The PDK used here is IHP SG13G2 with a modified .lib file: the timing, capacitance and power values were changed, while the .lef, .gds and wire RC files are unchanged. All results below are for the modified .lib, and differ from what the original PDK gives.

<file path="config.mk">
export PLATFORM = ihp-sg13g2
export DESIGN_NAME = uart_cmd_decoder
export DESIGN_NICKNAME = d
export VERILOG_FILES = /design/src/rtl/uart_cmd_decoder_pkg.sv /design/src/rtl/uart_cmd_decoder.sv
export SDC_FILE = /design/constraint.sdc
export NUM_CORES = 1
export LEC_CHECK = 0
export BUFFER_PORTS_ARGS = -buffer_cell sg13g2_buf_2
export CORE_ASPECT_RATIO = 1.5
export CORE_MARGIN = 20
export CORE_UTILIZATION = 40
export CTS_CLUSTER_SIZE = 7
export DETAILED_ROUTE_END_ITERATION = 7
export LIB_FILES = /design/modified/sg13g2_stdcell_typ_1p20V_25C.lib
export PLACE_DENSITY = 0.7
export SYNTH_ARGS = -nofsm -noshare
export SYNTH_HDL_FRONTEND = slang
export SYNTH_SLANG_ARGS = --single-unit
</file>
<file path="constraint.sdc">
create_clock -name Clk -period 4.91 [get_ports Clk]
set_input_delay 0.491 -clock Clk [delete_from_list [all_inputs] [get_ports Clk]]
set_output_delay 0.491 -clock Clk [all_outputs]
set_load 0.02 [all_outputs]
</file>
<file path="src/rtl/uart_cmd_decoder_pkg.sv">
// Shared constants for the UART command decoder: frame header, FSM encoding,
// and the register map that host frames target.
package uart_cmd_decoder_pkg;

  localparam int unsigned BYTE_W = 8;
  localparam int unsigned ADDR_W = 8;
  localparam int unsigned DATA_W = 16;

  localparam logic [BYTE_W-1:0] CMD_HEAD = 8'hAA;

  // Register addresses already decoded by the downstream register blocks
  localparam logic [ADDR_W-1:0] DDS_EN      = 8'd6;
  localparam logic [ADDR_W-1:0] DDS_FWORD_H = 8'd7;
  localparam logic [ADDR_W-1:0] DDS_FWORD_L = 8'd8;
  localparam logic [ADDR_W-1:0] DDS_PWORD   = 8'd9;

  typedef enum logic [2:0] {
    S_HEAD   = 3'd0,
    S_ADDR   = 3'd1,
    S_DATA_H = 3'd2,
    S_DATA_L = 3'd3,
    S_CHK    = 3'd4
  } state_e;

  // Frame checksum: XOR of the three payload bytes
  function automatic logic [BYTE_W-1:0] frame_chk(input logic [BYTE_W-1:0] addr,
                                                  input logic [BYTE_W-1:0] data_h,
                                                  input logic [BYTE_W-1:0] data_l);
    return addr ^ data_h ^ data_l;
  endfunction

endpackage

</file>
<file path="src/rtl/uart_cmd_decoder.sv">
// Turns the UART receiver byte stream (AA, ADDR, DATA_H, DATA_L, CHK) into
// single-cycle register writes; bad checksums and stalled frames pulse Frame_Err.
module uart_cmd_decoder
  import uart_cmd_decoder_pkg::*;
#(
  parameter int unsigned TIMEOUT_CYCLES = 500000,
  parameter int unsigned CNT_W          = 19
) (
  input  logic                Clk,
  input  logic                Rst_n,
  input  logic [BYTE_W-1:0]   Rx_Data,
  input  logic                Rx_Done,
  output logic                m_wr,
  output logic [ADDR_W-1:0]   m_addr,
  output logic [DATA_W-1:0]   m_wrdata,
  output logic                Frame_Err
);

  localparam logic [CNT_W-1:0] CNT_LAST = CNT_W'(TIMEOUT_CYCLES - 1);

  state_e              state_q, state_d;
  logic [CNT_W-1:0]    cnt_q, cnt_d;
  logic [BYTE_W-1:0]   sh_addr_q, sh_addr_d;
  logic [BYTE_W-1:0]   sh_dh_q, sh_dh_d;
  logic [BYTE_W-1:0]   sh_dl_q, sh_dl_d;
  logic                wr_q, wr_d;
  logic                err_q, err_d;
  logic [ADDR_W-1:0]   addr_q, addr_d;
  logic [DATA_W-1:0]   data_q, data_d;
  logic                timeout_c;

  assign timeout_c = (state_q != S_HEAD) && (cnt_q == CNT_LAST);

  // Next-state, shadow capture, timeout and output pulse generation
  always_comb begin
    state_d   = state_q;
    cnt_d     = cnt_q;
    sh_addr_d = sh_addr_q;
    sh_dh_d   = sh_dh_q;
    sh_dl_d   = sh_dl_q;
    wr_d      = 1'b0;
    err_d     = 1'b0;
    addr_d    = addr_q;
    data_d    = data_q;

    if (Rx_Done) begin
      // A byte always wins over a coincident timeout expiry
      cnt_d = '0;
      unique case (state_q)
        S_HEAD: begin
          if (Rx_Data == CMD_HEAD) state_d = S_ADDR;
        end
        S_ADDR: begin
          sh_addr_d = Rx_Data;
          state_d   = S_DATA_H;
        end
        S_DATA_H: begin
          sh_dh_d = Rx_Data;
          state_d = S_DATA_L;
        end
        S_DATA_L: begin
          sh_dl_d = Rx_Data;
          state_d = S_CHK;
        end
        S_CHK: begin
          if (Rx_Data == frame_chk(sh_addr_q, sh_dh_q, sh_dl_q)) begin
            addr_d = ADDR_W'(sh_addr_q);
            data_d = {sh_dh_q, sh_dl_q};
            wr_d   = 1'b1;
          end else begin
            err_d = 1'b1;
          end
          state_d = S_HEAD;
        end
        default: state_d = S_HEAD;
      endcase
    end else if (state_q == S_HEAD) begin
      cnt_d = '0;
    end else if (timeout_c) begin
      state_d = S_HEAD;
      err_d   = 1'b1;
      cnt_d   = '0;
    end else begin
      cnt_d = cnt_q + CNT_W'(1);
    end
  end

  // State, counter, shadow and output registers
  always_ff @(posedge Clk or negedge Rst_n) begin
    if (!Rst_n) begin
      state_q   <= S_HEAD;
      cnt_q     <= '0;
      sh_addr_q <= '0;
      sh_dh_q   <= '0;
      sh_dl_q   <= '0;
      wr_q      <= 1'b0;
      err_q     <= 1'b0;
      addr_q    <= '0;
      data_q    <= '0;
    end else begin
      state_q   <= state_d;
      cnt_q     <= cnt_d;
      sh_addr_q <= sh_addr_d;
      sh_dh_q   <= sh_dh_d;
      sh_dl_q   <= sh_dl_d;
      wr_q      <= wr_d;
      err_q     <= err_d;
      addr_q    <= addr_d;
      data_q    <= data_d;
    end
  end

  assign m_wr      = wr_q;
  assign m_addr    = addr_q;
  assign m_wrdata  = data_q;
  assign Frame_Err = err_q;

endmodule
</file>
<file path="ihp-sg13g2_excerpts/config.mk">
# Excerpt of ihp-sg13g2/config.mk
# The design's config.mk overrides what is set with ?=.
export DONT_USE_CELLS += \
sg13g2_lgcp_1 \
sg13g2_sighold \
sg13g2_slgcp_1 \
sg13g2_dfrbp_2
export CORE_MARGIN ?= 17.5
export PLACE_DENSITY ?= 0.65
export MIN_ROUTING_LAYER    ?= Metal2
export MAX_ROUTING_LAYER    ?= Metal5
</file>
<file path="ihp-sg13g2_excerpts/tech.lef">
# Excerpt of ihp-sg13g2/lef/sg13g2_tech.lef
LAYER Metal2
  TYPE ROUTING ;
  DIRECTION VERTICAL ;
  PITCH 0.48 ;
  WIDTH 0.20 ;
END Metal2
LAYER Metal3
  TYPE ROUTING ;
  DIRECTION HORIZONTAL ;
  PITCH 0.42 ;
  WIDTH 0.20 ;
END Metal3
LAYER Metal4
  TYPE ROUTING ;
  DIRECTION VERTICAL ;
  PITCH 0.48 ;
  WIDTH 0.20 ;
END Metal4
LAYER Metal5
  TYPE ROUTING ;
  DIRECTION HORIZONTAL ;
  PITCH 0.42 ;
  WIDTH 0.20 ;
END Metal5
# Excerpt of ihp-sg13g2/lef/sg13g2_stdcell.lef
SITE CoreSite
  CLASS CORE ;
  SIZE 0.48 BY 3.78 ;
END CoreSite
</file>
<file path="ihp-sg13g2_excerpts/setRC.tcl">
# Excerpt of ihp-sg13g2/setRC.tcl
# Resistance in kohm and capacitance in pF, per um of wire. Final timing uses extracted values instead.
set_layer_rc -layer Metal2 -resistance 2.53519E-03 -capacitance 1.69121E-04
set_layer_rc -layer Metal3 -resistance 1.54329E-03 -capacitance 1.82832E-04
set_layer_rc -layer Metal4 -resistance 6.31424E-04 -capacitance 1.66454E-04
set_layer_rc -layer Metal5 -resistance 6.84051E-04 -capacitance 8.57431E-05
set_wire_rc -signal -resistance 2.07259E-03 -capacitance 1.73072E-04
set_wire_rc -clock -resistance 2.48603E-03 -capacitance 1.44812E-04
</file>
<file path="ihp-sg13g2_excerpts/modified/cells.lib">
/* modified .lib (not the original values) */
/* An excerpt, not the whole library; the values are the modified ones that the flow read. Cells:
   for some kinds of gate, the type with the most total area after synthesis (run 1). Some cells of
   the worst setup path after layout (run 1) are included. Some of that path's arcs have their delay
   table, with only the index points near the path's slews and loads. Where several tables fit an
   arc's edges, the slowest sets its delay; tables that set no delay on this path are left out. The
   other tables are samples, cut to their first index points. Other cells, attributes and tables are
   omitted. */
/* /design/modified/sg13g2_stdcell_typ_1p20V_25C.lib (modified) */
library (sg13g2_stdcell_typ_1p20V_25C) {
  delay_model : table_lookup;
  capacitive_load_unit (1,pf);
  leakage_power_unit : "1pW";
  time_unit : "1ns";
  voltage_unit : "1V";
  nom_voltage : 1.2;
  power_lut_template (POWER_7x7ds1) {
    variable_1 : input_transition_time;
    variable_2 : total_output_net_capacitance;
  }
  lu_table_template (TIMING_DELAY_7x7ds1) {
    variable_1 : input_net_transition;
    variable_2 : total_output_net_capacitance;
  }
  power_lut_template (passive_POWER_7x1ds1) {
    variable_1 : input_transition_time;
  }
  cell (sg13g2_a21o_1) {
    area : 12.7008;
    cell_leakage_power : 144.049;
    pin (X) {
      direction : "output";
      function : "((A1*A2)+B1)";
      timing () {
        related_pin : "A1";
        timing_sense : positive_unate;
        timing_type : combinational;
        cell_rise (TIMING_DELAY_7x7ds1) {
          index_1 ("0.0186, 0.0966");
          index_2 ("0.001, 0.0234");
          values ( \
            "0.157499, 0.295347", \
            "0.227454, 0.365545" \
          );
        }
      }
    }
    pin (A1) {
      direction : "input";
      capacitance : 0.00239147;
      rise_capacitance : 0.00238478;
      fall_capacitance : 0.00239817;
    }
    pin (A2) {
      direction : "input";
      capacitance : 0.00247046;
      rise_capacitance : 0.00250922;
      fall_capacitance : 0.00243169;
    }
    pin (B1) {
      direction : "input";
      capacitance : 0.00231583;
      rise_capacitance : 0.00237244;
      fall_capacitance : 0.00225923;
    }
  }
  cell (sg13g2_and4_1) {
    area : 14.5152;
    cell_leakage_power : 157.985;
    pin (X) {
      direction : "output";
      function : "(A*B*C*D)";
      timing () {
        related_pin : "A";
        timing_sense : positive_unate;
        timing_type : combinational;
        cell_rise (TIMING_DELAY_7x7ds1) {
          index_1 ("0.0186, 0.0966");
          index_2 ("0.001, 0.0234");
          values ( \
            "0.216188, 0.373635", \
            "0.273334, 0.432085" \
          );
        }
      }
    }
    pin (A) {
      direction : "input";
      capacitance : 0.00222758;
      rise_capacitance : 0.00221502;
      fall_capacitance : 0.00224015;
    }
    pin (B) {
      direction : "input";
      capacitance : 0.00234604;
      rise_capacitance : 0.00237844;
      fall_capacitance : 0.00231363;
    }
    pin (C) {
      direction : "input";
      capacitance : 0.00234172;
      rise_capacitance : 0.00238287;
      fall_capacitance : 0.00230057;
    }
    pin (D) {
      direction : "input";
      capacitance : 0.0023492;
      rise_capacitance : 0.00239923;
      fall_capacitance : 0.00229916;
    }
  }
  cell (sg13g2_buf_1) {
    area : 7.2576;
    pin (X) {
      direction : "output";
      function : "A";
      timing () {
        related_pin : "A";
        timing_sense : positive_unate;
        timing_type : combinational;
        cell_fall (TIMING_DELAY_7x7ds1) {
          index_1 ("0.174, 0.3294");
          index_2 ("0.0234, 0.039, 0.0648, 0.108");
          values ( \
            "0.289331, 0.351384, 0.453324, 0.623157", \
            "0.344423, 0.406307, 0.50836, 0.67825" \
          );
        }
      }
    }
    pin (A) {
      direction : "input";
      capacitance : 0.00172018;
      rise_capacitance : 0.00174247;
      fall_capacitance : 0.00169788;
    }
  }
  cell (sg13g2_buf_16) {
    area : 45.36;
    cell_leakage_power : 2161.21;
    pin (X) {
      direction : "output";
      function : "A";
    }
    pin (A) {
      direction : "input";
      capacitance : 0.0129579;
      rise_capacitance : 0.0131752;
      fall_capacitance : 0.0127406;
    }
  }
  cell (sg13g2_dfrbpq_1) {
    area : 48.9888;
    cell_leakage_power : 709.617;
    pin (Q) {
      direction : "output";
      function : "IQ";
      timing () {
        related_pin : "CLK";
        timing_sense : non_unate;
        timing_type : rising_edge;
        cell_rise (TIMING_DELAY_7x7ds1) {
          index_1 ("0.0186, 0.0966");
          index_2 ("0.001, 0.0234, 0.039");
          values ( \
            "0.165691, 0.234849, 0.280764", \
            "0.205516, 0.275284, 0.321322" \
          );
        }
      }
    }
    pin (CLK) {
      direction : "input";
      capacitance : 0.00310204;
      rise_capacitance : 0.00332567;
      fall_capacitance : 0.00284114;
      internal_power () {
        rise_power (passive_POWER_7x1ds1) {
          index_1 ("0.0186, 0.0966, 0.174");
          values ( \
            "0.00651761, 0.00628969, 0.00630527" \
          );
        }
      }
    }
    pin (D) {
      direction : "input";
      capacitance : 0.00158997;
      rise_capacitance : 0.00157867;
      fall_capacitance : 0.00160129;
    }
    pin (RESET_B) {
      direction : "input";
      capacitance : 0.00569706;
      rise_capacitance : 0.00570818;
      fall_capacitance : 0.00568779;
    }
    ff (IQ,IQN) {
      clear : "RESET_B'";
      clocked_on : "CLK";
      next_state : "D";
    }
  }
  cell (sg13g2_mux2_1) {
    area : 18.144;
    cell_leakage_power : 273.436;
    pin (X) {
      direction : "output";
      function : "(!S*A0)+(S*A1)";
      internal_power () {
        related_pin : "S";
        rise_power (POWER_7x7ds1) {
          index_1 ("0.0186, 0.0966, 0.174");
          index_2 ("0.001, 0.0234");
          values ( \
            "0.0061722, 0.00643101", \
            "0.00611009, 0.00635578", \
            "0.00608888, 0.00628642" \
          );
        }
      }
    }
    pin (A0) {
      direction : "input";
      capacitance : 0.00250249;
      rise_capacitance : 0.00254071;
      fall_capacitance : 0.00246427;
    }
    pin (A1) {
      direction : "input";
      capacitance : 0.00259615;
      rise_capacitance : 0.00263421;
      fall_capacitance : 0.00255809;
    }
    pin (S) {
      direction : "input";
      capacitance : 0.00454528;
      rise_capacitance : 0.00458693;
      fall_capacitance : 0.00450363;
    }
  }
  cell (sg13g2_mux2_2) {
    area : 19.9584;
    pin (X) {
      direction : "output";
      function : "(!S*A0)+(S*A1)";
      timing () {
        related_pin : "S";
        timing_sense : positive_unate;
        timing_type : combinational;
        when : "(!A0 * A1)";
        cell_fall (TIMING_DELAY_7x7ds1) {
          index_1 ("0.0966, 0.174, 0.3294, 0.6408");
          index_2 ("0.001, 0.0468, 0.078");
          values ( \
            "0.234739, 0.349689, 0.405222", \
            "0.270074, 0.38656, 0.4422", \
            "0.326544, 0.447909, 0.504306", \
            "0.41087, 0.5418, 0.599837" \
          );
        }
      }
    }
    pin (A0) {
      direction : "input";
      capacitance : 0.00249487;
      rise_capacitance : 0.00253039;
      fall_capacitance : 0.00245934;
    }
    pin (A1) {
      direction : "input";
      capacitance : 0.00258774;
      rise_capacitance : 0.00262339;
      fall_capacitance : 0.00255209;
    }
    pin (S) {
      direction : "input";
      capacitance : 0.00453796;
      rise_capacitance : 0.00457974;
      fall_capacitance : 0.00449618;
    }
  }
  cell (sg13g2_nand2_1) {
    area : 7.2576;
    cell_leakage_power : 81.2456;
    pin (Y) {
      direction : "output";
      function : "!(A*B)";
    }
    pin (A) {
      direction : "input";
      capacitance : 0.0034054;
      rise_capacitance : 0.00345462;
      fall_capacitance : 0.00335618;
    }
    pin (B) {
      direction : "input";
      capacitance : 0.00351418;
      rise_capacitance : 0.00365332;
      fall_capacitance : 0.00337504;
    }
  }
  cell (sg13g2_nand4_1) {
    area : 10.8864;
    pin (Y) {
      direction : "output";
      function : "!(A*B*C*D)";
      timing () {
        related_pin : "D";
        timing_sense : negative_unate;
        timing_type : combinational;
        cell_fall (TIMING_DELAY_7x7ds1) {
          index_1 ("0.0186, 0.0966, 0.174");
          index_2 ("0.001, 0.0234");
          values ( \
            "0.166742, 0.524389", \
            "0.218676, 0.58287", \
            "0.254265, 0.630006" \
          );
        }
      }
    }
    pin (A) {
      direction : "input";
      capacitance : 0.00338782;
      rise_capacitance : 0.00342491;
      fall_capacitance : 0.0033507;
    }
    pin (B) {
      direction : "input";
      capacitance : 0.0035522;
      rise_capacitance : 0.00366624;
      fall_capacitance : 0.00343815;
    }
    pin (C) {
      direction : "input";
      capacitance : 0.0035743;
      rise_capacitance : 0.00370334;
      fall_capacitance : 0.00344527;
    }
    pin (D) {
      direction : "input";
      capacitance : 0.00353922;
      rise_capacitance : 0.0036831;
      fall_capacitance : 0.00339536;
    }
  }
  cell (sg13g2_nor2_1) {
    area : 7.2576;
    cell_leakage_power : 135.165;
    pin (Y) {
      direction : "output";
      function : "!(A+B)";
      timing () {
        related_pin : "A";
        timing_sense : negative_unate;
        timing_type : combinational;
        cell_rise (TIMING_DELAY_7x7ds1) {
          index_1 ("0.0186, 0.0966, 0.174");
          index_2 ("0.001, 0.0234, 0.039");
          values ( \
            "0.0503375, 0.2075, 0.315235", \
            "0.0787327, 0.244848, 0.352945", \
            "0.0941616, 0.277435, 0.386911" \
          );
        }
      }
    }
    pin (A) {
      direction : "input";
      capacitance : 0.00285824;
      rise_capacitance : 0.00283145;
      fall_capacitance : 0.00288503;
    }
    pin (B) {
      direction : "input";
      capacitance : 0.00274392;
      rise_capacitance : 0.0028132;
      fall_capacitance : 0.00267462;
    }
  }
  cell (sg13g2_o21ai_1) {
    area : 9.072;
    cell_leakage_power : 107.644;
    pin (Y) {
      direction : "output";
      function : "!((A1+A2)*B1)";
      timing () {
        related_pin : "A1";
        timing_sense : negative_unate;
        timing_type : combinational;
        cell_rise (TIMING_DELAY_7x7ds1) {
          index_1 ("0.0186, 0.0966");
          index_2 ("0.001, 0.0234");
          values ( \
            "0.0835519, 0.279534", \
            "0.119185, 0.32004" \
          );
        }
      }
    }
    pin (A1) {
      direction : "input";
      capacitance : 0.00343898;
      rise_capacitance : 0.00353346;
      fall_capacitance : 0.0033445;
    }
    pin (A2) {
      direction : "input";
      capacitance : 0.00340741;
      rise_capacitance : 0.00359809;
      fall_capacitance : 0.00321673;
    }
    pin (B1) {
      direction : "input";
      capacitance : 0.00327382;
      rise_capacitance : 0.00336561;
      fall_capacitance : 0.00318203;
    }
  }
  cell (sg13g2_or4_1) {
    area : 14.5152;
    cell_leakage_power : 167.547;
    pin (X) {
      direction : "output";
      function : "(A+B+C+D)";
      timing () {
        related_pin : "B";
        timing_sense : positive_unate;
        timing_type : combinational;
        cell_fall (TIMING_DELAY_7x7ds1) {
          index_1 ("0.0966, 0.174, 0.3294");
          index_2 ("0.001, 0.0234, 0.039");
          values ( \
            "0.311777, 0.442412, 0.504539", \
            "0.341485, 0.473035, 0.535515", \
            "0.38758, 0.523548, 0.587" \
          );
        }
      }
    }
    pin (A) {
      direction : "input";
      capacitance : 0.00217379;
      rise_capacitance : 0.00218486;
      fall_capacitance : 0.00216273;
    }
    pin (B) {
      direction : "input";
      capacitance : 0.00209761;
      rise_capacitance : 0.00212709;
      fall_capacitance : 0.00206813;
    }
    pin (C) {
      direction : "input";
      capacitance : 0.00207009;
      rise_capacitance : 0.00211291;
      fall_capacitance : 0.00202727;
    }
    pin (D) {
      direction : "input";
      capacitance : 0.00200112;
      rise_capacitance : 0.00208872;
      fall_capacitance : 0.00191353;
    }
  }
  cell (sg13g2_xnor2_1) {
    area : 14.5152;
    cell_leakage_power : 196.715;
    pin (Y) {
      direction : "output";
      function : "!(A^B)";
      timing () {
        related_pin : "B";
        timing_sense : positive_unate;
        timing_type : combinational;
        when : "A";
        cell_rise (TIMING_DELAY_7x7ds1) {
          index_1 ("0.0186, 0.0966, 0.174");
          index_2 ("0.001, 0.0234");
          values ( \
            "0.0905356, 0.179412", \
            "0.13344, 0.22432", \
            "0.161833, 0.253902" \
          );
        }
      }
      internal_power () {
        related_pin : "B";
        rise_power (POWER_7x7ds1) {
          index_1 ("0.0186, 0.0966, 0.174");
          index_2 ("0.001, 0.0234, 0.039");
          values ( \
            "0.00572736, 0.00570355, 0.00557361", \
            "0.00548458, 0.00559809, 0.0055705", \
            "0.0054886, 0.00560812, 0.00556853" \
          );
        }
      }
    }
    pin (A) {
      direction : "input";
      capacitance : 0.00528448;
      rise_capacitance : 0.00531568;
      fall_capacitance : 0.00525328;
    }
    pin (B) {
      direction : "input";
      capacitance : 0.00478301;
      rise_capacitance : 0.00480303;
      fall_capacitance : 0.00476299;
    }
  }
}
</file>
Results with the modified .lib:
### After elaboration in Yosys (flattened, before gate mapping)

Cells that the tools add are included.

| word-level totals | value |
|---|---|
| register bits | 72 |
| bits in latches | 0 |
| bits in writable memories | 0 |
| bits in read-only memories | 0 |
| logic and storage cells | 46 |
| memories kept | 0 |

| operators by class | value |
|---|---|
| add/sub/neg operators | 1 |
| multiply operators | 0 |
| div/mod/pow operators | 0 |
| order comparisons | 0 |
| equal/unequal tests | 9 |
| shift-type cells | 0 |
| multiplexer cells | 16 |
| bitwise operators | 2 |
| reduce and logical (&&, ||, !) cells | 9 |

Operators with widths:

| operator | number |
|---|---|
| 19-bit 2-to-1 mux | 3 |
| 19-bit by 1-bit adder with 19-bit output (second input constant) | 1 |
| 19-bit equality test (second input constant) | 1 |
| 8-bit bitwise XOR | 2 |
| 3-bit 2-to-1 mux | 4 |
| 3-bit one-hot mux with 4 select lines | 1 |
| 8-bit equality test | 1 |
| 8-bit equality test (second input constant) | 1 |
| 1-bit 2-to-1 mux | 8 |
| 3-bit by 2-bit equality test with 1-bit output (second input constant) | 2 |
| 2-bit AND reduction | 3 |
| 3-bit AND reduction | 2 |
| 2-bit inequality test (second input constant) | 2 |
| 3-bit by 1-bit equality test with 1-bit output (second input constant) | 1 |
| 3-bit equality test (second input constant) | 1 |
| 3-bit logical NOT | 1 |
| 3-bit nonzero test | 1 |
| 2-bit nonzero test | 1 |
| 1-bit logical AND | 1 |

### Logic depth before layout (Yosys ltp)

Gate-level depths: netlist (run 1).

| depth | value |
|---|---|
| word-level depth | 6 |
| gate-level depth with buffers | 7 |
| depth with buffers taken out | 5 |

### Worst setup path after synthesis (run 1)

Ideal clock, no wire load.

| timing path | value |
|---|---|
| path kind | input to register |
| start point | in Rx_Data[1] |
| end point | reg addr_q[0] (netlist: m_addr[0]) |
| setup time | 0.131 ns |
| arrival | 1.952 ns |
| path slack | 2.827 ns |
| stages on the path | 7 |
| cell sequence | xnor2_1 xnor2_1 nand4_1 or4_1 buf_8 buf_16 mux2_1 |

| between the ends | value |
|---|---|
| longest elaborated chain between the ends | 2 |

Ends and longest elaborated chain:

| element | line | text |
|---|---|---|
| from (decl) | uart_cmd_decoder.sv:11 | `input logic [BYTE_W-1:0] Rx_Data,` |
| 8-bit equality test | uart_cmd_decoder.sv:66 | `if (Rx_Data == frame_chk(sh_addr_q, sh_dh_q, sh_dl_q)) begin` |
| 3-bit AND reduction (no source line) | - |  |
| to (signal assigned) | uart_cmd_decoder.sv:108 | `addr_q <= addr_d;` |
| to (decl) | uart_cmd_decoder.sv:28 | `logic [ADDR_W-1:0] addr_q, addr_d;` |

Every way passes these cells.
A chain may end at the register's enable or synchronous reset.

### Worst setup path after layout (run 1)

| timing path | value |
|---|---|
| start point | reg sh_dl_q[1] |
| end point | reg data_q[1] (netlist: m_wrdata[1]) |

| between the ends | value |
|---|---|
| longest elaborated chain between the ends | 3 |

Ends and longest elaborated chain:

| element | line | text |
|---|---|---|
| from (decl) | uart_cmd_decoder.sv:25 | `logic [BYTE_W-1:0] sh_dl_q, sh_dl_d;` |
| from (signal assigned) | uart_cmd_decoder.sv:105 | `sh_dl_q <= sh_dl_d;` |
| 8-bit bitwise XOR | uart_cmd_decoder_pkg.sv:29 | `return addr ^ data_h ^ data_l;` |
| 8-bit equality test | uart_cmd_decoder.sv:66 |  |
| 3-bit AND reduction (no source line) | - |  |
| to (signal assigned) | uart_cmd_decoder.sv:109 | `data_q <= data_d;` |
| to (decl) | uart_cmd_decoder.sv:29 | `logic [DATA_W-1:0] data_q, data_d;` |

Parallel ways exist; a longest one is shown, timed or not.

### The excerpt's cells in the synthesized netlist (run 1)

Instances and area:

| library cell | number | total area (um2) |
|---|---|---|
| dfrbpq_1 | 72 | 3527.2 |
| mux2_1 | 42 | 762.0 |
| xnor2_1 | 21 | 304.8 |
| nor2_1 | 22 | 159.7 |
| mux2_2 | 7 | 139.7 |
| buf_16 | 2 | 90.7 |
| and4_1 | 6 | 87.1 |
| nand2_1 | 10 | 72.6 |
| nand4_1 | 6 | 65.3 |
| buf_1 | 4 | 29.0 |
| a21o_1 | 2 | 25.4 |
| o21ai_1 | 2 | 18.1 |
| or4_1 | 1 | 14.5 |
| other types (14) | 60 | 704.0 |
| all cells | 257 | 6000.2 |

### Slew, load and delay along the final worst setup path (run 1)

With extracted wires. A load is pins plus wire; the timer also models wire resistance, so a delay can differ from the table's value at that load.

| start of the path | value |
|---|---|
| path kind | register to register |
| clock arrival at the launching flip-flop | 0.5010 ns |

Arcs:

| library cell | timing arc | edges | input wire delay (ns) | input transition (ns) | output load (pF) | arc delay (ns) | arrival at the output (ns) |
|---|---|---|---|---|---|---|---|
| dfrbpq_1 | CLK->Q | rise->rise | 0.0000 | 0.0543 | 0.0165 | 0.2319 | 0.7328 |
| xnor2_1 | B->Y | rise->rise | 0.0001 | 0.0795 | 0.0074 | 0.1500 | 0.8829 |
| xnor2_1 | B->Y | rise->rise | 0.0001 | 0.1269 | 0.0083 | 0.1741 | 1.0571 |
| nand4_1 | D->Y | rise->fall | 0.0001 | 0.1441 | 0.0077 | 0.3514 | 1.4086 |
| or4_1 | B->X | fall->fall | 0.0001 | 0.2783 | 0.0318 | 0.5403 | 1.9490 |
| buf_1 | A->X | fall->fall | 0.0003 | 0.1954 | 0.0528 | 0.4126 | 2.3619 |
| buf_1 | A->X | fall->fall | 0.0007 | 0.2982 | 0.0446 | 0.4170 | 2.7796 |
| mux2_2 | S->X | fall->fall | 0.0009 | 0.2557 | 0.0036 | 0.3064 | 3.0869 |

| at the end point | value |
|---|---|
| arrival | 3.0869 ns |
| data required time | 5.2881 ns |
| path slack | 2.2012 ns |

Results with the modified .lib:
==> results.sh, run 1 <==
export IMPL_final_min_clock_period_ps=2710
export IMPL_num_antenna_cells=0
export IMPL_hold_class="input port to async pin"
export IMPL_ys_seq_area_share_pct=58.8
export IMPL_yosys_cell_types_count=27
export IMPL_cts_sinks=72
export IMPL_fp_dieH_um=190
export IMPL_clk_pin_slew_worst_paths_ps=50
export IMPL_final_max_slew_violation_count=0
export IMPL_io_buffers=36
export IMPL_synth_warnings=1
export IMPL_area_delta_synth_final_pct=19.0
export IMPL_place_area_um2=6270
export IMPL_drc_errors=0
export IMPL_first_pass_iters=4
export IMPL_final_util_pct=49.8
export IMPL_cts_root_buffer="buf_8"
export IMPL_worst_pin_slew_ps=452
export IMPL_p_per_area_nw_per_um2=204
export IMPL_whs_ps=252
export IMPL_row_count=38
export IMPL_post_cts_setup_buffers=0
export IMPL_setup_viol=0
export IMPL_antenna_found_initial=0
export IMPL_r2r_slack_ps=2200
export IMPL_vias=1988
export IMPL_cp_data_arrival_time_ps=3090
export IMPL_grt_pass1_wl_um=14500
export IMPL_taps=0
export IMPL_worstSetupStartpointType="flop"
export IMPL_fp_dieW_um=140
export IMPL_via_per_inst=6.08
export IMPL_drive_gt1_share_pct=21.1
export IMPL_metal4_usage_pct=0
export IMPL_finalWeightedCongestion=0.489
export IMPL_syn_nets=268
export IMPL_synth_ff_type="dfrbpq_1"
export IMPL_finalWorstSetupSlack_ps=2200
export IMPL_num_io_pins=37
export IMPL_drv_fanout=1
export IMPL_grtUsageTotal_pct=5.03
export IMPL_relSlewSlack_pct=82.0
export IMPL_grt_remaining_overflow=0
export IMPL_htree_levels=4
export IMPL_start_util_pct=41.8
export IMPL_critPathKind="flop to flop"
export IMPL_skew_ps=6.80
export IMPL_grt_busiest_layer="Metal2"
export IMPL_peakVddDrop_mv=1.39
export IMPL_fin_setup_tns_ps=0
export IMPL_cap_violations=0
export IMPL_cts_buffers=17
export IMPL_critPathRequiredTime_ps=5290
export IMPL_grt_pass1_vias=2144
export IMPL_cts_resized=0
export IMPL_hold_violations=0
export IMPL_fmaxAchievable_ghz=0.369
export IMPL_avgRoutedWirePerCell_um=27.4
export IMPL_layout_nets=332
export IMPL_coreArea_um2=14300
export IMPL_final_area_um2=7140
export IMPL_synth_area_um2=6000
export IMPL_ctsHoldBuffers=0
export IMPL_clk_latency_ps=500
export IMPL_syn_area_per_cell_um2=23.3
export IMPL_cp_max_fo=8
export IMPL_die_area_um2=26600
export IMPL_ys_ff_latch=72
export IMPL_rsz0062_at_grt="no"
export IMPL_grt_util_metal3_pct=7.32
export IMPL_hpwl_um=6870
export IMPL_violations="fanout limit"
export IMPL_outcome="finished, violations left"
export IMPL_clock_path_buffers=2
export IMPL_grt_max_degree=17
export IMPL_cts_tree="built"
export IMPL_synthCells=257
export IMPL_preCtsSetupSlack_ps=1790
export IMPL_cp_end_kind="flop"
export IMPL_period_share_pct=55.2
export IMPL_ant_nets=0
export IMPL_total_leakage_power_nw=634
export IMPL_use_metal2_pct=13.6
export IMPL_drt_wl_total_um=8970
export IMPL_initialDrtViolationCount=99
-- through the flow --
step,cells,power (mW)
6_report,327,1.46
5_1_grt,327,1.53
4_1_cts,327,1.47
3_5_place_dp,302,0.882
3_3_place_gp,302,0.876
2_1_floorplan,257,0.802
-- cell families (layout without fill, tap and decap cells) --
kind of cell,count (synthesis),count (layout),share of synthesized area [%]
and+or+nand+nor,78,78,11.8
DFF,72,72,58.8
muxes,49,49,15.0
xor gates and xnor gates,42,42,10.2
buffers and inverters,11,81,3.33
AOI/OAI and AO/OA,5,5,0.877
-- path summary, 6_finish.rpt --
check,start,to,cells after the start
worst max-delay path,sh_dl_q[1]$_DFFE_PN0P_,m_wrdata[1]$_DFFE_PN0P_,7
worst min-delay path,Rst_n,cnt_q[10]$_DFF_PN0_,1
worst max register to register,sh_dl_q[1]$_DFFE_PN0P_,m_wrdata[1]$_DFFE_PN0P_,7
worst min register to register,cnt_q[0]$_DFF_PN0_,cnt_q[0]$_DFF_PN0_,1
max in group asynchronous,Rst_n,sh_addr_q[2]$_DFFE_PN0P_,4
min in group Clk,Rx_Data[6],sh_dl_q[6]$_DFFE_PN0P_,2
-- sequential cells by signal (all words and copies together) (netlist names) --
| signal | cells |
|---|---|
| m_wrdata | 16 |
| sh_dh_q | 8 |
| Frame_Err | 1 |
| state_q | 3 |
| cnt_q | 19 |
| m_addr | 8 |
| sh_dl_q | 8 |
| m_wr | 1 |
| sh_addr_q | 8 |
-- report_power, final --
part | switching (mW) | internal, mW
Clock | 0.184 | 0.404
Combinational | 0.123 | 0.115
Sequential | 0.0676 | 0.564
-- metal layers --
layer	vias to the layer above	routed length (um)
Metal1	1075	-
Metal2	903	5300
Metal3	10	3620
Metal4	0	44
Metal5	-	0
-- layout by cell type (no fill, tap or decap) --
| master | instances |
|---|---|
| a21o_1 | 2 |
| a21oi_1 | 1 |
| and2_1 | 6 |
| and3_1 | 1 |
| and4_1 | 6 |
| buf_1 | 20 |
| buf_16 | 16 |
| buf_2 | 36 |
| buf_4 | 8 |
| buf_8 | 1 |
| dfrbpq_1 | 72 |
| mux2_1 | 42 |
| mux2_2 | 7 |
| nand2_1 | 10 |
| nand2_2 | 1 |
| nand2b_1 | 3 |
| nand3_1 | 8 |
| nand4_1 | 6 |
| nor2_1 | 22 |
| nor2b_1 | 8 |
| nor3_1 | 2 |
| nor4_1 | 3 |
| o21ai_1 | 2 |
| or2_1 | 1 |
| or4_1 | 1 |
| xnor2_1 | 21 |
| xor2_1 | 21 |
-- Yosys cell counts (2+ instances only) --
master	instances	area share, %
dfrbpq_1	72	59
buf_1	4	0.48
xor2_1	21	5.1
xnor2_1	21	5.1
mux2_2	7	2.3
nand4_1	6	1.1
nor4_1	3	0.54
buf_8	2	0.79
buf_2	2	0.30
buf_16	2	1.5
nor3_1	2	0.30
o21ai_1	2	0.30
and2_1	6	0.91
nand2_1	10	1.2
nand2b_1	3	0.45
nor2b_1	8	1.2
nand3_1	8	1.2
nor2_1	22	2.7
a21o_1	2	0.42
and4_1	6	1.5
mux2_1	42	13
-- critical path, cell delays in order, from the launching register on --
cell      delay, ps
dfrbpq_1        230
xnor2_1         150
xnor2_1         170
nand4_1         350
or4_1           540
buf_1           410
buf_1           420
mux2_2          310
-- final cells by class --
class,instances,area (um2)
Fill cell,789,7200
Sequential cell,72,3530
Multi-Input combinational cell,174,2270
Clock buffer,25,865
Timing Repair Buffer,56,472
Note: power is estimated with default switching activity, not from simulation.
==> inputs of run 2 (changes only) <==
==> constraint.sdc (replaced) <==
create_clock -name Clk -period 2.75 [get_ports Clk]
set_input_delay 0.275 -clock Clk [delete_from_list [all_inputs] [get_ports Clk]]
set_output_delay 0.275 -clock Clk [all_outputs]
set_load 0.02 [all_outputs]
Results with the modified .lib:
==> run 2 against run 1 <==
Net effect: the flow still finishes with violations (fanout limit); via count increased by 2.0%; combinational power increased by 81%; hold slack got worse by 120 ps; fmax increased by 16%; core utilization increased by 0.13 points; sequential share of layout area decreased by 0.13 points; non-clock buffer count increased by 2; global-route usage about the same; sequential power increased by 79%; clock power increased by 79%; largest cell class unchanged.
==> results.sh, run 2 (synthesis results as in run 1) <==
export IMPL_outcome="finished, violations left"
export IMPL_violations="fanout limit"
export IMPL_antenna_found_initial=0
export IMPL_fin_setup_tns_ps=0
export IMPL_setup_viol=0
export IMPL_clk_latency_ps=500
export IMPL_cts_buffers=17
export IMPL_r2r_cells=6
export IMPL_relSlewSlack_pct=83.1
export IMPL_ant_nets=0
export IMPL_die_area_um2=26600
export IMPL_cp_end_kind="flop"
export IMPL_num_antenna_cells=0
export IMPL_cts_tree="built"
export IMPL_final_min_clock_period_ps=2330
export IMPL_finalWeightedCongestion=0.495
export IMPL_io_buffers=36
export IMPL_post_cts_setup_buffers=0
export IMPL_fp_dieH_um=190
export IMPL_initialDrtViolationCount=109
export IMPL_period_share_pct=84.6
export IMPL_via_per_inst=6.16
export IMPL_cts_sinks=72
export IMPL_fp_dieW_um=140
export IMPL_htree_levels=4
export IMPL_rsz0062_at_grt="no"
export IMPL_final_max_slew_violation_count=0
export IMPL_drc_errors=0
export IMPL_cp_data_arrival_time_ps=2680
export IMPL_grt_pass1_vias=2164
export IMPL_cap_violations=0
export IMPL_clock_path_buffers=2
export IMPL_area_delta_synth_final_pct=19.3
export IMPL_num_io_pins=37
export IMPL_largest_reg_flops=19
export IMPL_peakVddDrop_mv=1.89
export IMPL_critPathKind="flop to flop"
export IMPL_avgRoutedWirePerCell_um=28.3
export IMPL_worstSetupStartpointType="flop"
export IMPL_whs_path_depth=2
export IMPL_final_cell_mix="dfrbpq_1, mux2_1, buf_2"
export IMPL_r2r_slack_ps=420
export IMPL_final_util_pct=49.9
export IMPL_fmaxAchievable_ghz=0.430
export IMPL_skew_ps=5.23
export IMPL_hpwl_um=7060
export IMPL_first_pass_iters=4
export IMPL_cp_max_fo=6
export IMPL_vias=2028
export IMPL_layout_commonest_cell="dfrbpq_1"
export IMPL_clk_pin_slew_worst_paths_ps=50
export IMPL_drt_wl_total_um=9310
export IMPL_grt_remaining_overflow=0
export IMPL_hold_class="input port to flop"
export IMPL_grt_max_degree=17
export IMPL_worst_pin_slew_ps=424
export IMPL_hold_end="sh_addr_q[4]$_DFFE_PN0P_"
export IMPL_layout_nets=334
export IMPL_hold_violations=0
export IMPL_largest_register="cnt_q"
export IMPL_cts_resized=0
export IMPL_total_leakage_power_nw=634
export IMPL_p_per_area_nw_per_um2=365
export IMPL_grt_pass1_wl_um=14400
export IMPL_grtUsageTotal_pct=5.00
export IMPL_r2r_end="cnt_q[18]$_DFF_PN0_"
export IMPL_hold_start="Rx_Data[4]"
export IMPL_drive_gt1_share_pct=21.6
export IMPL_nFillCells=788
export IMPL_cts_root_buffer="buf_8"
export IMPL_coreArea_um2=14300
export IMPL_row_count=38
export IMPL_drv_fanout=1
export IMPL_critPathRequiredTime_ps=3100
export IMPL_reg2reg_from="cnt_q[0]$_DFF_PN0_"
export IMPL_start_util_pct=41.8
export IMPL_taps=0
export IMPL_ctsHoldBuffers=0
[run 2: changes by cell type in the layout (fill, tap and decap cells not counted), sizes merged]
cell / before / now
buf: 81 / 83
[run 2: final cells by class]
type	instances	area (um2)	share of cell area (%)
clock buffers	25	865	12.1
repair buffers	58	490	6.85
multi-input cells	174	2270	31.8
flip-flops and latches	72	3530	49.3
[run 2: how the worst max path moves through the flow]
stage	startpoint	endpoint	slack, ps
2_1_floorplan	Rx_Data[1]	m_addr[0]$_DFFE_PN0P_	880
3_3_place_gp	Rx_Data[7]	m_wrdata[3]$_DFFE_PN0P_	360
3_5_place_dp	Rx_Data[1]	m_wrdata[3]$_DFFE_PN0P_	300
4_1_cts	cnt_q[0]$_DFF_PN0_	cnt_q[18]$_DFF_PN0_	410
5_1_grt	cnt_q[0]$_DFF_PN0_	cnt_q[14]$_DFF_PN0_	250
6_report	cnt_q[0]$_DFF_PN0_	cnt_q[18]$_DFF_PN0_	420
[run 2: worst max-delay path, stage by stage, from the launching register on]
cell      delay [ps]
dfrbpq_1         260
and4_1           380
and4_1           530
buf_1            370
nand4_1          350
xor2_1           200
nor2_1            80
[run 2: power breakdown]
part	total, mW	internal, mW	switching, mW
Combinational	0.430	0.205	0.225
Clock	1.05	0.720	0.327
Sequential	1.13	1.01	0.127
[run 2: metal layers]
| layer | wire, um | share of wire (%) | GRT usage (%) | vias to the layer above |
|---|---|---|---|---|
| Metal5 | 0 | 0 | 0 | - |
| Metal4 | 21 | 0.23 | 0 | 0 |
| Metal3 | 3830 | 41 | 7.49 | 6 |
| Metal2 | 5460 | 59 | 13.2 | 942 |
| Metal1 | - | - | - | 1080 |
[run 2: metrics by stage]
step | instances | worst slack, ps | hold WS [ps] | power (mW) | cell area (um2)
after detailed placement | 304 | 297 | 351 | 1.58 | 6290
after global routing | 329 | 251 | 98.2 | 2.74 | 7160
after CTS | 329 | 408 | 103 | 2.64 | 7160
final | 329 | 423 | 129 | 2.61 | 7160
after floorplan | 257 | 883 | 311 | 1.43 | 6000
after global placement | 304 | 358 | 327 | 1.57 | 6290
==> inputs of run 3 (changes only) <==
--- a/config.mk
+++ b/config.mk
@@ -5,6 +5,7 @@
 export SDC_FILE = /design/constraint.sdc
 export NUM_CORES = 1
 export LEC_CHECK = 0
+export ABC_AREA = 1
 export BUFFER_PORTS_ARGS = -buffer_cell sg13g2_buf_2
 export CORE_ASPECT_RATIO = 1.5
 export CORE_MARGIN = 20
@@ -12,7 +13,7 @@
 export CTS_CLUSTER_SIZE = 7
 export DETAILED_ROUTE_END_ITERATION = 7
 export LIB_FILES = /design/modified/sg13g2_stdcell_typ_1p20V_25C.lib
-export PLACE_DENSITY = 0.7
+export PLACE_DENSITY = 0.73
 export SYNTH_ARGS = -nofsm -noshare
 export SYNTH_HDL_FRONTEND = slang
 export SYNTH_SLANG_ARGS = --single-unit
==> constraint.sdc (replaced) <==
create_clock -name Clk -period 2.1 [get_ports Clk]
set_input_delay 0.21 -clock Clk [delete_from_list [all_inputs] [get_ports Clk]]
set_output_delay 0.21 -clock Clk [all_outputs]
set_load 0.02 [all_outputs]
Results with the modified .lib:
==> run 3 against run 2 <==
Net effect: the run ends with fanout limit, setup timing unresolved; fmax is 4.6% higher; synthesized cell count is 20% higher; hold slack worse by 41 ps; final area is 7.0% higher; critical endpoint is now cnt_q[13]$_DFF_PN0_; highest routed layer unchanged.
==> results.sh, run 3 <==
export IMPL_grtUsageTotal_pct=5.77
export IMPL_fp_dieH_um=188
export IMPL_die_area_um2=26000
export IMPL_synthTopCellsByArea="dfrbpq_1, mux2_1, nor2_1"
export IMPL_worst_pin_slew_ps=510
export IMPL_cp_max_fo=6
export IMPL_largest_reg_flops=19
export IMPL_ys_top_cells_by_count="dfrbpq_1, nor2_1, inv_1, a21oi_1, nor3_1"
export IMPL_synth_area_um2=5830
export IMPL_outcome="finished, violations left"
export IMPL_clk_latency_ps=510
export IMPL_peakVddDrop_mv=4.13
export IMPL_r2r_slack_ps=-120
export IMPL_cp_cell_sequence="nand2_2 -> nor4_2 -> inv_4 -> nor4_2 -> nand2_2 -> nor4_2 -> nand2_2 -> buf_1 -> inv_2 -> nor2_1 -> nor3_2"
export IMPL_htree_levels=4
export IMPL_drv_fanout=1
export IMPL_hold_class="input port to flop"
export IMPL_taps=0
export IMPL_period_share_pct=106
export IMPL_ys_ff_latch=72
export IMPL_drive_gt1_share_pct=21.8
export IMPL_row_count=38
export IMPL_ant_nets=0
export IMPL_total_leakage_power_nw=584
export IMPL_cp_data_arrival_time_ps=2590
export IMPL_cp_end_kind="flop"
export IMPL_yosys_cell_types_count=21
export IMPL_critPathKind="flop to flop"
export IMPL_hold_violations=0
export IMPL_final_max_slew_violation_count=0
export IMPL_syn_area_per_cell_um2=18.9
export IMPL_layout_nets=437
export IMPL_start_util_pct=41.3
export IMPL_synth_warnings=1
export IMPL_grt_pass1_vias=2547
export IMPL_layout_commonest_cell="dfrbpq_1"
export IMPL_p_per_area_nw_per_um2=462
export IMPL_cts_tree="built"
export IMPL_skew_ps=8.71
export IMPL_drt_wl_total_um=10500
export IMPL_final_min_clock_period_ps=2220
export IMPL_relSlewSlack_pct=79.7
export IMPL_worstSetupStartpointType="flop"
export IMPL_finalWeightedCongestion=0.496
export IMPL_nFillCells=759
export IMPL_num_antenna_cells=0
export IMPL_synth_top_area_cell="dfrbpq_1"
export IMPL_grt_remaining_overflow=0
export IMPL_clock_path_buffers=2
export IMPL_grt_max_degree=17
export IMPL_cts_buffers=17
export IMPL_final_area_um2=7660
export IMPL_largest_register="cnt_q"
export IMPL_antenna_found_initial=0
export IMPL_fin_setup_tns_ps=-429
export IMPL_hpwl_um=8130
export IMPL_post_synth_top_count_cell="dfrbpq_1"
export IMPL_vias=2510
export IMPL_setup_viol=6
export IMPL_cap_violations=0
export IMPL_io_buffers=36
export IMPL_cts_root_buffer="buf_8"
export IMPL_drc_errors=0
export IMPL_violations="fanout limit, setup timing"
export IMPL_num_io_pins=37
export IMPL_critPathMaxStageDelay_ps=350
export IMPL_ys_seq_area_share_pct=60.5
export IMPL_synthCells=308
export IMPL_coreArea_um2=14100
export IMPL_fmaxAchievable_ghz=0.450
export IMPL_synth_ff_type="dfrbpq_1"
export IMPL_via_per_inst=5.81
export IMPL_critPathRequiredTime_ps=2470
export IMPL_finalWorstSetupSlack_ps=-124
export IMPL_slowest_stage="nand2_2"
export IMPL_first_pass_iters=4
export IMPL_place_area_um2=6540
export IMPL_cts_sinks=72
export IMPL_clk_pin_slew_worst_paths_ps=50
export IMPL_syn_nets=319
export IMPL_grt_pass1_wl_um=16400
export IMPL_initialDrtViolationCount=182
export IMPL_avgRoutedWirePerCell_um=24.4
export IMPL_rsz0062_at_grt="yes"
export IMPL_final_cell_mix="dfrbpq_1, buf_1, nor2_1"
export IMPL_fp_dieW_um=139
export IMPL_synth_top_area_share_pct=60.5
export IMPL_area_delta_synth_final_pct=31.3
## run 3: cell types whose count changed after synthesis, moves of 5 or more
cell / previous run / this run
mux2_2: 7 / 0
xor2_1: 21 / 5
mux2_1: 42 / 24
nor3_1: 2 / 26
nor2_1: 22 / 53
nand3_1: 8 / 3
nand2_1: 10 / 3
a21oi_1: 1 / 27
and2_1: 6 / 0
inv_1: 0 / 39
and4_1: 6 / 0
## run 3: power breakdown
part	internal (mW)	switching [mW]
clock	0.944	0.432
sequential	1.33	0.122
combinational	0.278	0.433
total	2.55	0.987
## run 3: cells by family after synthesis
logic type,Yosys count,synth area share [%]
xor gates and xnor gates,22,5.47
buffers and inverters,47,4.79
AOI/OAI and AO/OA,32,4.98
DFF,72,60.5
and+or+nand+nor,111,16.8
muxes,24,7.47
## run 3: worst paths after layout
check / startpoint / cells past startpoint / endpoint
setup / recovery: cnt_q[1]$_DFF_PN0_ / 11 / cnt_q[13]$_DFF_PN0_
hold / removal: Rx_Done / 3 / Frame_Err$_DFF_PN0_
setup reg to reg: cnt_q[1]$_DFF_PN0_ / 11 / cnt_q[13]$_DFF_PN0_
hold reg to reg: cnt_q[0]$_DFF_PN0_ / 1 / cnt_q[0]$_DFF_PN0_
max in group asynchronous: Rst_n / 4 / m_wrdata[15]$_DFFE_PN0P_
min in group asynchronous: Rst_n / 2 / sh_dh_q[5]$_DFFE_PN0P_
## run 3: final cells by class
class                           count  area [um2]  area share (%)
Sequential cell                    72        3530            46.1
Multi-Input combinational cell    189        2110            27.6
Timing Repair Buffer              106         914            11.9
Clock buffer                       25         865            11.3
Inverter                           40         232            3.03
## run 3: timing repair
item | CTS | global route
pin swaps | 5 | 6
setup endpoints to repair | 27 | 32
hold endpoints to repair | 2 | 0
gates resized for setup | 8 | 21
hold buffers | 1 | 0
setup buffers | 6 | 4
## run 3: metal layers
layer	routed length (um)	up-vias	GRT usage, %	part of all wire (%)
Metal1	-	1316	-	-
Metal5	0	-	0	0
Metal4	467	0	0.194	4.4
Metal2	6240	1121	16.2	59
Metal3	3820	73	7.71	36
## run 3: per-stage QoR
stage	hold WS [ps]	cells	power, mW	setup WS, ps	util (%)
floorplan	286	308	1.88	126	-
global placement	303	396	2.15	-76.7	46.3
detailed placement	307	396	2.17	-210	46.3
CTS	56.0	428	3.56	-24.8	53.1
global route	65.2	432	3.74	-268	54.2
finish	88.1	432	3.54	-124	54.2
## run 3: worst max-delay path: cells and delay by family, from the launching register on
kind          cells  cell delay [ps]
simple gates      8             1440
buf+inv           3              440
flops             1              210
